`src/rtl/regfile_pkg.sv`:
```
// Shared constants and write-port match helper for the multi-port register file.
package regfile_pkg;

    localparam int unsigned DEFAULT_DATA_WIDTH = 16;
    localparam int unsigned DEFAULT_ADDR_WIDTH = 4;
    localparam int unsigned MAX_WRITE          = 2;
    localparam int unsigned WIDX_W             = 1;

    typedef struct packed {
        logic              hit;
        logic [WIDX_W-1:0] idx;
    } wr_match_t;

    // Highest-index asserted hit wins, matching the write-port priority.
    function automatic wr_match_t highest_match(input logic [MAX_WRITE-1:0] hits);
        wr_match_t m;
        m = '0;
        for (int i = 0; i < MAX_WRITE; i++) begin
            if (hits[i]) begin
                m.hit = 1'b1;
                m.idx = WIDX_W'(i);
            end
        end
        return m;
    endfunction

endpackage

```
`src/rtl/regfile_scoreboard.sv`:
```
// Per-register busy bits: writes clear, reservations set, reservation wins on a tie.
module regfile_scoreboard
    import regfile_pkg::*;
#(
    parameter int unsigned ADDR_WIDTH = DEFAULT_ADDR_WIDTH,
    parameter int unsigned NUM_WRITE  = 2,
    parameter int unsigned ZERO_REG   = 1
) (
    input  logic                                  clock,
    input  logic                                  reset_n,
    input  logic [NUM_WRITE-1:0]                  write_enable,
    input  logic [NUM_WRITE-1:0][ADDR_WIDTH-1:0]  write_address,
    input  logic                                  reserve_enable,
    input  logic [ADDR_WIDTH-1:0]                 reserve_address,
    output logic [(2**ADDR_WIDTH)-1:0]            busy
);

    logic reserve_ok;

    assign reserve_ok = reserve_enable && !((ZERO_REG != 0) && (reserve_address == '0));

    always_ff @(posedge clock or negedge reset_n) begin
        if (!reset_n) begin
            busy <= '0;
        end else begin
            for (int i = 0; i < int'(NUM_WRITE); i++) begin
                if (write_enable[i]) begin
                    busy[write_address[i]] <= 1'b0;
                end
            end
            if (reserve_ok) begin
                busy[reserve_address] <= 1'b1;
            end
        end
    end

endmodule

```
`src/rtl/regfile_mp.sv`:
```
// Multi-port register file with write bypass, optional zero register and busy scoreboard.
module regfile_mp
    import regfile_pkg::*;
#(
    parameter int unsigned DATA_WIDTH = DEFAULT_DATA_WIDTH,
    parameter int unsigned ADDR_WIDTH = DEFAULT_ADDR_WIDTH,
    parameter int unsigned NUM_READ   = 2,
    parameter int unsigned NUM_WRITE  = 2,
    parameter int unsigned ZERO_REG   = 1,
    parameter int unsigned BYPASS     = 1
) (
    input  logic                                  clock,
    input  logic                                  reset_n,
    input  logic [NUM_WRITE-1:0]                  write_enable,
    input  logic [NUM_WRITE-1:0][ADDR_WIDTH-1:0]  write_address,
    input  logic [NUM_WRITE-1:0][DATA_WIDTH-1:0]  write_data,
    input  logic [NUM_READ-1:0][ADDR_WIDTH-1:0]   read_address,
    output logic [NUM_READ-1:0][DATA_WIDTH-1:0]   read_data,
    output logic [NUM_READ-1:0]                   read_busy,
    input  logic                                  reserve_enable,
    input  logic [ADDR_WIDTH-1:0]                 reserve_address,
    output logic [(2**ADDR_WIDTH)-1:0]            busy_vector
);

    localparam int unsigned DEPTH = 2**ADDR_WIDTH;

    logic [DEPTH-1:0][DATA_WIDTH-1:0] mem;
    logic [DEPTH-1:0]                 busy;

    // Later loop iterations overwrite earlier ones, so the higher port wins a collision.
    always_ff @(posedge clock or negedge reset_n) begin
        if (!reset_n) begin
            mem <= '0;
        end else begin
            for (int i = 0; i < int'(NUM_WRITE); i++) begin
                if (write_enable[i] && !((ZERO_REG != 0) && (write_address[i] == '0))) begin
                    mem[write_address[i]] <= write_data[i];
                end
            end
        end
    end

    regfile_scoreboard #(
        .ADDR_WIDTH (ADDR_WIDTH),
        .NUM_WRITE  (NUM_WRITE),
        .ZERO_REG   (ZERO_REG)
    ) u_scoreboard (
        .clock           (clock),
        .reset_n         (reset_n),
        .write_enable    (write_enable),
        .write_address   (write_address),
        .reserve_enable  (reserve_enable),
        .reserve_address (reserve_address),
        .busy            (busy)
    );

    assign busy_vector = busy;

    for (genvar j = 0; j < NUM_READ; j++) begin : g_read
        logic [MAX_WRITE-1:0]  hits;
        wr_match_t             match;
        logic [DATA_WIDTH-1:0] rd;
        logic                  rb;

        always_comb begin
            hits = '0;
            for (int i = 0; i < int'(NUM_WRITE); i++) begin
                hits[i] = write_enable[i] && (write_address[i] == read_address[j]);
            end
            match = highest_match(hits);
        end

        // Reset and the zero register override both the array and the bypass path.
        always_comb begin
            rd = mem[read_address[j]];
            rb = busy[read_address[j]];
            if ((BYPASS != 0) && match.hit) begin
                for (int i = 0; i < int'(NUM_WRITE); i++) begin
                    if (match.idx == WIDX_W'(i)) begin
                        rd = write_data[i];
                    end
                end
                if (!(reserve_enable && (reserve_address == read_address[j]))) begin
                    rb = 1'b0;
                end
            end
            if (!reset_n || ((ZERO_REG != 0) && (read_address[j] == '0))) begin
                rd = '0;
                rb = 1'b0;
            end
        end

        assign read_data[j] = rd;
        assign read_busy[j] = rb;
    end

endmodule
```
`config.mk`:
```
export PLATFORM = ihp-sg13g2
export DESIGN_NAME = regfile_mp
export DESIGN_NICKNAME = d
export VERILOG_FILES = /design/src/rtl/regfile_pkg.sv /design/src/rtl/regfile_scoreboard.sv /design/src/rtl/regfile_mp.sv
export SDC_FILE = /design/constraint.sdc
export NUM_CORES = 1
export LEC_CHECK = 0
export BUFFER_PORTS_ARGS = -buffer_cell sg13g2_buf_2
export CAP_MARGIN = 20
export CORE_MARGIN = 35
export CORE_UTILIZATION = 39
export CTS_CLUSTER_DIAMETER = 60
export CTS_CLUSTER_SIZE = 8
export DETAILED_ROUTE_END_ITERATION = 8
export PLACE_DENSITY = 0.62
export SLEW_MARGIN = 40
export SYNTH_ARGS = -nofsm -noshare
export SYNTH_HDL_FRONTEND = slang
export SYNTH_SLANG_ARGS = --single-unit
```
`constraint.sdc`:
```
create_clock -name clock -period 2 [get_ports clock]
set_clock_uncertainty 0.15 [all_clocks]
set_input_delay 0.3 -clock clock [delete_from_list [all_inputs] [get_ports clock]]
set_output_delay 0.3 -clock clock [all_outputs]
set_load 0.03 [all_outputs]
```
==> results of run 1 <==
cells in the final DEF, fill, tap and decap left out, types with 3 or more instances in the layout:
cell        n
nor4_1     12
nor3_1     15
buf_2     170
nor4_2      8
mux4_1     69
buf_1     314
nor2b_2     3
nand4_1    10
buf_4      37
inv_1      25
and2_1     12
mux2_1    122
nor2b_1   263
a22oi_1    22
dfrbpq_1  256
nand3_1    11
nand3b_1    5
or2_1       6
a21oi_1   257
buf_8      98
inv_2       3
nor3_2      5
nand2_2     6
xnor2_1     6
o21ai_1   301
nor2_1     97
nand2_1   286
and2_2      4
nand2b_2    4
or4_1      11
buf_16     73
a221oi_1   50
xor2_1     18
nand2b_1   24
cell families (layout without fill, tap and decap cells):
| logic type | count (synthesis) | count (layout) | synth area share |
|---|---|---|---|
| DFF | 256 | 256 | 0.366 |
| AOI/OAI and AO/OA | 631 | 631 | 0.176 |
| and+or+nand+nor | 785 | 785 | 0.193 |
| buffers and inverters | 318 | 722 | 0.113 |
| muxes | 191 | 191 | 0.141 |
| xor gates and xnor gates | 24 | 24 | 0.0102 |
cell usage after synthesis (all sizes together), types with 5 or more instances:
cell / n / area share
nand4: 10 / 0.0032
xor2: 18 / 0.0076
nand2: 292 / 0.062
a221oi: 50 / 0.021
or4: 11 / 0.0047
nor2b: 266 / 0.070
mux2: 122 / 0.065
dfrbpq: 256 / 0.37
nor3: 20 / 0.0059
a22oi: 22 / 0.0070
a21oi: 258 / 0.068
mux4: 69 / 0.077
inv: 20 / 0.0032
or2: 6 / 0.0016
nor2: 98 / 0.021
o21ai: 301 / 0.080
nand3b: 5 / 0.0019
buf: 298 / 0.11
nor4: 20 / 0.0064
nand2b: 28 / 0.0079
and2: 16 / 0.0042
xnor2: 6 / 0.0025
nand3: 11 / 0.0029
routing by layer:
layer   global-route usage  up-vias  routed length [um]
Metal1                   -     8700                   -
Metal2               0.213     8892               46200
Metal3               0.158      782               45900
Metal4             0.00433       28                5680
Metal5                   0        -                 182
flip-flops by register name (all words and copies together), names as in the netlist:
signal,count
u_scoreboard.busy,16
mem,240
critical path, stage by stage:
cell      delay (ns)
buf_16          0.06
buf_16          0.07
xor2_1          0.10
nor3_2          0.19
and2_1          0.15
buf_8           0.10
buf_8           0.09
a221oi_1        0.07
a221oi_1        0.23
buf_2           0.15
buf_8           0.08
worst min path at each step:
stage                                     endpoint  slack, ns  cells past startpoint
floorplan                       mem[110]$_DFF_PN0_       0.21                      3
global route                    mem[190]$_DFF_PN0_       0.10                      3
CTS                             mem[162]$_DFF_PN0_       0.09                      3
detailed placement  u_scoreboard.busy[0]$_DFF_PN0_       0.15                      1
finish                          mem[162]$_DFF_PN0_       0.12                      3
global placement    u_scoreboard.busy[0]$_DFF_PN0_       0.15                      1
power by group through the flow:
| stage | registers (mW) | logic (mW) | clock network, mW |
|---|---|---|---|
| 3_3_place_gp | 9.06 | 3.39 | 0 |
| 3_5_place_dp | 9.09 | 3.46 | 0 |
| 6_report | 9.07 | 3.69 | 6.12 |
| 4_1_cts | 9.05 | 3.59 | 6.12 |
| 2_1_floorplan | 8.86 | 2.52 | 0 |
| 5_1_grt | 9.15 | 3.97 | 6.33 |
area by class of cell:
cell class / instances / area (um2) / share of cell area
repair buffers: 632 / 7370 / 0.181
clock inverters: 10 / 68.9 / 0.00169
inverters: 20 / 111 / 0.00272
clock buffers: 60 / 2610 / 0.0642
multi-input cells: 1631 / 18000 / 0.442
flip-flops and latches: 256 / 12500 / 0.308
through the flow:
step | hold slack (ns) | setup TNS, ns | util
2_1_floorplan | 0.207 | 0 | -
3_3_place_gp | 0.151 | -2.55 | 0.425
3_5_place_dp | 0.154 | -3.05 | 0.425
4_1_cts | 0.0853 | -0.218 | 0.467
5_1_grt | 0.102 | -1.30 | 0.472
6_report | 0.118 | -0.361 | 0.472
what timing repair did:
action	4_1_cts	5_1_grt
hold buffers	0	0
pin swaps	29	42
endpoints found under the setup margin	32	33
setup buffers	28	3
gates resized for setup	82	56
==> run metrics, run 1 <==
status finished with violations; failing checks setup timing; CP startpoint kind input port; post-route ant nets 0; fin worst setup slack -0.0597 ns; P per Cell Area 464 mW/mm2; Row Count 77; Syn-to-layout area delta 18.8%; Clock Tree Buf Depth 3; DP HPWL 77.1 mm; FF-to-FF path depth 3; Critical Path RT 1.55 ns; vias per inst 7.05; vias in the first global route 17.8k; clock power share 0.324; Setup CP Type input port to primary output; n_diodes 0; share of post-route cells with drive strength above 1 0.159; sequential fraction of the synthesis area 0.366; TritonCTS Sinks 256; Leak 3150 nW; Vias 18.4k; Residual DRC 0; final hold violation count 0; post-route cell area 0.0407 mm2; Nets 2647; Die X-Extent 366 um; Worst Setup SP write_address[6]; flops & latches, synth 256; Max Fclk 486 MHz; clk root buf buf_16; Starting Density 0.397; Place WS -0.239 ns; Post-Syn Area 0.0342 mm2; CTS tree built; total power 18.9 mW; largest net degree at the start of global routing 9; initial antenna violation count 0; Die Y-Extent 366 um; post-layout minimum cycle time 2.06 ns; global-route wire length before repair 141 mm; Critical R2R Launch mem[171]$_DFF_PN0_; Syn. warnings 1; logic gate share of total power 0.196; Tap Count 0; switching pwr 4.29 mW; critical path endpoint read_data[25]; post-route non-filler standard cell count 2609; fin. max-slew vios 0; Hold Path Class input port to flop; RSZ-0062 raised after global routing yes; final period utilization 1.03; pins over their fanout limit 0; Net Count, Synth 2262; Reg2Reg Setup Slack 1.20 ns; Fillers 5017; Worst-Skew Late Latency 0.28 ns; Seq pwr share 0.480; Ports 107; FF-to-FF End mem[171]$_DFF_PN0_; Max Cap Viol 0; Hold Crit Start write_data[18]; Crit. End Element primary output; final WL 98.0 mm; synth unique cells 34; Post-synth top flop dfrbpq_1; Peak VDD IR 36700 uV; max_slew headroom 0.845; Worst Max-Slew Pin Slew 0.389 ns; Placeable Area 0.0862 mm2; Cell Int Power 14.6 mW; worst-path maximum fanout 8; drt first pass iters 5; htree depth 3; GRT Total Usage 0.0926; DP Area 0.0366 mm2; gr ovfl total 0; routability congestion estimate 0.556; Sw Share 0.227; synthesized instance count 2205; CP Data Arrival Time 1.61 ns; IO buf count 106; Placed Cells 2514; WL/cell 37.6 um; Final Setup Violations 13; clock-pin slew on the worst setup and hold paths 0.03 ns; CTS Buf Count 49; Initial DRC Count 1400; Syn Area/Cell 15.5 um2; DIE AREA 0.134 mm2
Note: power is estimated with default switching activity, not from simulation.
==> inputs of run 2 (changes only) <==
GPL_TIMING_DRIVEN = 0   (was unset)
==> run metrics, run 2 (synthesized netlist as in run 1, its figures left out) <==
status finished with violations; failing checks setup timing; post-route ant nets 0 (unchanged); max_slew headroom 0.843 (-0.00233); Max Fclk 463 MHz (-4.6%); DP HPWL 91.7 mm (+19%); Max stage delay on crit path 0.31 ns (+0.08 ns); GRT Total Usage 0.106 (+0.0131); Fillers 4881 (-2.7%); drt first pass iters 5 (unchanged); max FFs per register 240 (unchanged); total power 19.7 mW (+4.4%); Row Count 77 (unchanged); Ports 107 (unchanged); Worst path most repeated cell buf_16; footprint of the multi-input gates 0.0182 mm2 (+1.1%); clock power share 0.341 (+0.017); vias per inst 7.10 (+0.70%); Clock Tree Buf Depth 3 (unchanged); CP Cell Sequence buf_16 > buf_2 > buf_16 > buf_16 > buf_16 > buf_16 > buf_2 > mux4_1 > mux2_1 > nand2_1 > a221oi_1 > buf_2; clk root buf buf_16; final hold violation count 0 (unchanged); Setup CP Type input port to primary output; Die Y-Extent 366 um (unchanged); final period utilization 1.08 (+0.0496); CP delay by family, top buffers and inverters; crit path buf inv count 8 (+2); routability congestion estimate 0.569 (+2.3%); Nets 2680 (+1.2%); Starting Density 0.397 (unchanged); pins over their fanout limit 0 (unchanged); share of post-route cells with drive strength above 1 0.192 (+0.0325); global-route wire length before repair 157 mm (+11%); CTS Buf Count 50 (+2.0%); largest net degree at the start of global routing 9 (unchanged); n_diodes 0 (unchanged); fin. max-slew vios 0 (unchanged); TritonCTS Sinks 256 (unchanged); vias in the first global route 18.6k (+4.3%); Final Setup Violations 23 (+10); htree depth 3 (unchanged); Peak VDD IR 6800 uV (-81%); Worst Max-Slew Pin Slew 0.395 ns (+0.00585 ns); WL/cell 42.4 um (+13%); Hold Path Class input port to flop; Residual DRC 0 (unchanged); Crit. End Element primary output; DIE AREA 0.134 mm2 (unchanged); initial antenna violation count 0 (unchanged); Die X-Extent 366 um (unchanged); logic gate share of total power 0.200 (+0.004); Max Cap Viol 0 (unchanged); Place WS -1.16 ns (-0.919 ns); clock-pin slew on the worst setup and hold paths 0.02 ns (about the same); commonest non-fill, non-tap cells in the layout o21ai_1, nand2_1, buf_1; gr ovfl total 0 (unchanged); Cell Int Power 15.2 mW (+4.0%); Leak 3060 nW (-2.7%); P per Cell Area 457 mW/mm2 (-1.5%); worst-path maximum fanout 7 (-1); fin worst setup slack -0.159 ns (-0.0992 ns); CP startpoint kind input port; Tap Count 0 (unchanged); CP max stage cell a221oi_1; Placeable Area 0.0862 mm2 (unchanged); Vias 18.8k (+2.4%); Seq pwr share 0.459 (-0.021); CTS tree built; DP Area 0.0365 mm2 (-0.42%); RSZ-0062 raised after global routing yes; Regs by FF count mem x240, u_scoreboard.busy x16; Initial DRC Count 1431 (+2.2%); Largest Register mem; commonest non-fill, non-tap cell in the layout o21ai_1; FF/Latch Area 0.0125 mm2 (unchanged); final WL 113 mm (+15%); switching pwr 4.55 mW (+5.9%); Worst-Skew Late Latency 0.28 ns (about the same); Syn-to-layout area delta 26.0%; CP Data Arrival Time 1.71 ns (+0.10 ns); Critical Path RT 1.55 ns (about the same); post-route cell area 0.0431 mm2 (+6.0%); post-layout minimum cycle time 2.16 ns (+0.0992 ns); Sw Share 0.231 (+0.00323); IO buf count 51 (-52%)
==> run 2: changes by cell type in the layout (fill, tap and decap cells not counted), sizes merged <==
cell / before / now
buf: 692 / 720
inv: 30 / 34
dlygate4sd3: 0 / 11
==> run 2: worst reg2reg max path: stages (launching register included) <==
cell,delay [ns]
dfrbpq_1,0.20
nor2b_1,0.11
a21oi_1,0.06
o21ai_1,0.12
==> run 2: path summary, 6_finish.rpt <==
path / startpoint / cells after the start / slack [ns] / to
min: write_data[18] / 3 / 0.17 / mem[194]$_DFF_PN0_
max: read_address[0] / 12 / -0.16 / read_data[13]
min in group asynchronous: reset_n / 3 / 0.29 / mem[31]$_DFF_PN0_
max in group asynchronous: reset_n / 5 / 0.48 / mem[165]$_DFF_PN0_
min reg2reg: u_scoreboard.busy[13]$_DFF_PN0_ / 2 / 0.17 / u_scoreboard.busy[13]$_DFF_PN0_
max reg2reg: mem[188]$_DFF_PN0_ / 3 / 1.21 / mem[188]$_DFF_PN0_
==> run 2: area by class of cell <==
type | instances | area share
clock inverter | 14 | 0.00231
multi-input combinational | 1631 | 0.421
sequential | 256 | 0.291
timing repair buffer | 370 | 0.115
buffer | 294 | 0.101
clock buffer | 67 | 0.0674
inverter | 20 | 0.00261
==> run 2: timing repair <==
item                                   in CTS  in global routing
resized for setup                         301                 80
hold buffers                               11                  0
endpoints found under the hold margin      11                  0
pin swaps                                  64                 56
setup buffers                              49                 19
setup endpoints to repair                  34                 34
==> run 2: power by group through the flow <==
stage	Sequential (mW)	Clock, mW	Combinational, mW
finish	9.06	6.73	3.94
global route	9.14	6.88	4.19
CTS	9.03	6.69	3.78
detailed placement	9.07	0	3.48
global placement	9.13	0	3.30
floorplan	8.86	0	2.52
==> run 2: routing by layer <==
layer,vias up,wire length [um],track usage
Metal1,8814,-,-
Metal2,9058,49800,0.230
Metal3,906,54700,0.188
Metal4,59,7010,0.00536
Metal5,-,1060,0.00283
==> run 2: stage by stage <==
stage / setup TNS [ns] / util / hold WS, ns / cells
after floorplan: 0 / - / 0.207 / 2205
after global placement: -599.19 / 0.402 / 0.154 / 2256
after detailed placement: -29.29 / 0.423 / 0.158 / 2502
after CTS: -2.19 / 0.492 / 0.108 / 2640
after global routing: -3.13 / 0.500 / 0.110 / 2652
final: -1.69 / 0.500 / 0.166 / 2652
==> inputs of run 3 (changes only) <==
CORE_MARGIN = 22   (was 35)
==> run metrics, run 3 (synthesized netlist as in run 1, its figures left out) <==
htree depth 3 (unchanged); n_diodes 0 (unchanged); logic gate share of total power 0.209 (+0.009); post-route cell area 0.0424 mm2 (-1.6%); DP Area 0.0365 mm2 (about the same); worst-path maximum fanout 5 (-2); Final Setup Violations 32 (+39%); FF-to-FF End mem[159]$_DFF_PN0_; clock power share 0.310 (-0.031); Critical Path RT 1.55 ns (about the same); Max stage delay on crit path 0.27 ns (-0.04 ns); max FFs per register 240 (unchanged); vias per inst 7.23 (+1.8%); Critical R2R Launch mem[159]$_DFF_PN0_; Metal4 Wirelength 7.83 mm (+12%); Hold Path Class input port to flop; Reg2Reg Setup Slack 1.19 ns (-0.02 ns); status finished with violations; GRT Total Usage 0.124 (+0.0183); DP HPWL 91.0 mm (-0.76%); Cell Int Power 14.4 mW (-5.2%); Fillers 4988 (+2.2%); post-layout minimum cycle time 2.29 ns (+0.134 ns); CTS tree built; CP Data Arrival Time 1.84 ns (+0.13 ns); Highest Signal Layer Metal5; CP max stage cell o21ai_1; DIE AREA 0.116 mm2 (-14%); Setup CP Type input port to primary output; commonest non-fill, non-tap cell in the layout o21ai_1; Routed Metal2 length 51.9 mm (+4.3%); Starting Density 0.392 (-0.00509); Worst Max-Slew Pin Slew 0.462 ns (+0.0672 ns); gr ovfl total 0 (unchanged); Residual DRC 0 (unchanged); Hold Crit Start write_data[17]; Max Cap Viol 0 (unchanged); CTS Buf Count 48 (-4.0%); final hold violation count 0 (unchanged); clock-pin slew on the worst setup and hold paths 0.02 ns (about the same); global-route wire length before repair 159 mm (+1.3%); RSZ-0062 raised after global routing yes; fin worst setup slack -0.292 ns (-0.134 ns); Placeable Area 0.0873 mm2 (+1.3%); Regs by FF count mem x240, u_scoreboard.busy x16; Syn-to-layout area delta 24.0%; Hold WS 0.0594 ns (-0.107 ns); CP delay by family, top buffers and inverters; Max Fclk 436 MHz (-5.8%); Vias 19.2k (+1.7%); drt first pass iters 5 (unchanged); max_slew headroom 0.816 (-0.0268); Worst path most repeated cell buf_16; Die X-Extent 340 um (-7.1%); CP Cell Sequence buf_16 > buf_16 > xor2_1 > nor3_2 > and2_1 > buf_8 > buf_8 > buf_16 > buf_16 > buf_16 > buf_1 > a21oi_2 > o21ai_1 > buf_2; Row Count 78 (+1.3%); largest net degree at the start of global routing 11 (+2); crit path buf inv count 9 (+1); initial antenna violation count 0 (unchanged); WL/cell 43.0 um (+1.3%); post-route ant nets 0 (unchanged); Place WS -1.31 ns (-0.156 ns); CP startpoint kind input port; failing checks setup timing; fin. max-slew vios 0 (unchanged); TritonCTS Sinks 256 (unchanged); Die Y-Extent 340 um (-7.1%); P per Cell Area 443 mW/mm2 (-3.2%); Tap Count 0 (unchanged); DR WL Metal3 53.8 mm (-1.6%); IO buf count 51 (unchanged); Seq pwr share 0.481 (+0.022); Clock Tree Buf Depth 3 (unchanged); FF-to-FF path depth 3 (unchanged); share of post-route cells with drive strength above 1 0.187 (-0.00500); final period utilization 1.15 (+0.0668); Sw Share 0.234 (+0.00359); Nets 2685 (+0.19%); routability congestion estimate 0.537 (-5.6%); pins over their fanout limit 0 (unchanged); Worst Hold Depth 3 (unchanged); final WL 114 mm (+1.2%); commonest non-fill, non-tap cells in the layout o21ai_1, buf_1, nand2_1; switching pwr 4.40 mW (-3.3%); total power 18.8 mW (-4.8%); Initial DRC Count 1602 (+12%); Peak VDD IR 9730 uV (+43%); Largest Register mem; Leak 3160 nW (+3.1%); vias in the first global route 18.5k (-0.75%); clk root buf buf_16; Crit. End Element primary output; Hold Crit Endpoint mem[145]$_DFF_PN0_; fin util 0.486 (-0.0142); Worst-Skew Late Latency 0.27 ns (about the same); Ports 107 (unchanged)
run 3: worst reg2reg max path: stages (launching register included):
cell,delay [ns]
dfrbpq_1,0.19
nor2b_1,0.13
a21oi_1,0.08
o21ai_1,0.12
run 3: per-layer routing:
metal | up-vias | GRT usage
Metal5 | - | 0
Metal4 | 36 | 0.00952
Metal3 | 975 | 0.214
Metal2 | 9337 | 0.280
Metal1 | 8802 | -
run 3: area by class of cell:
class | count | area [um2] | area share
plain buffers | 291 | 4140 | 0.0975
clock buffers | 55 | 2430 | 0.0572
clock inverters | 15 | 107 | 0.00252
inverters | 20 | 112 | 0.00265
multi-input cells | 1631 | 18100 | 0.427
flip-flops and latches | 256 | 12500 | 0.295
repair buffers | 380 | 4980 | 0.117
run 3: stage by stage:
step / std cells / TNS (ns)
after floorplan: 2205 / 0
after global placement: 2256 / -590.34
after detailed placement: 2500 / -32.44
after CTS: 2612 / -4.42
after global routing: 2648 / -6.56
final: 2648 / -4.71
run 3: worst max path at each step:
stage / start / to / slack, ns / cells past startpoint
global route: read_address[5] / read_data[20] / -0.33 / 11
CTS: read_address[5] / read_data[20] / -0.26 / 11
finish: read_address[7] / read_data[27] / -0.29 / 14
detailed placement: reset_n / read_data[9] / -1.31 / 13
floorplan: write_address[7] / read_data[17] / 0.23 / 8
global placement: reset_n / read_data[9] / -2.95 / 7
run 3: timing repair:
item	4_1_cts	5_1_grt
gates resized for setup	272	76
pin swaps	56	54
setup buffers	36	44
cloned	0	0
endpoints found under the hold margin	8	0
hold buffers	8	0
endpoints found under the setup margin	34	33
run 3: power groups by stage:
stage                     Combinational (mW)  Clock (mW)  Sequential, mW
after global placement                  3.32           0            9.10
final                                   3.92        5.83            9.04
after detailed placement                3.51           0            9.05
after CTS                               3.76        5.79            9.01
after floorplan                         2.52           0            8.86
after global routing                    4.17        6.01            9.11
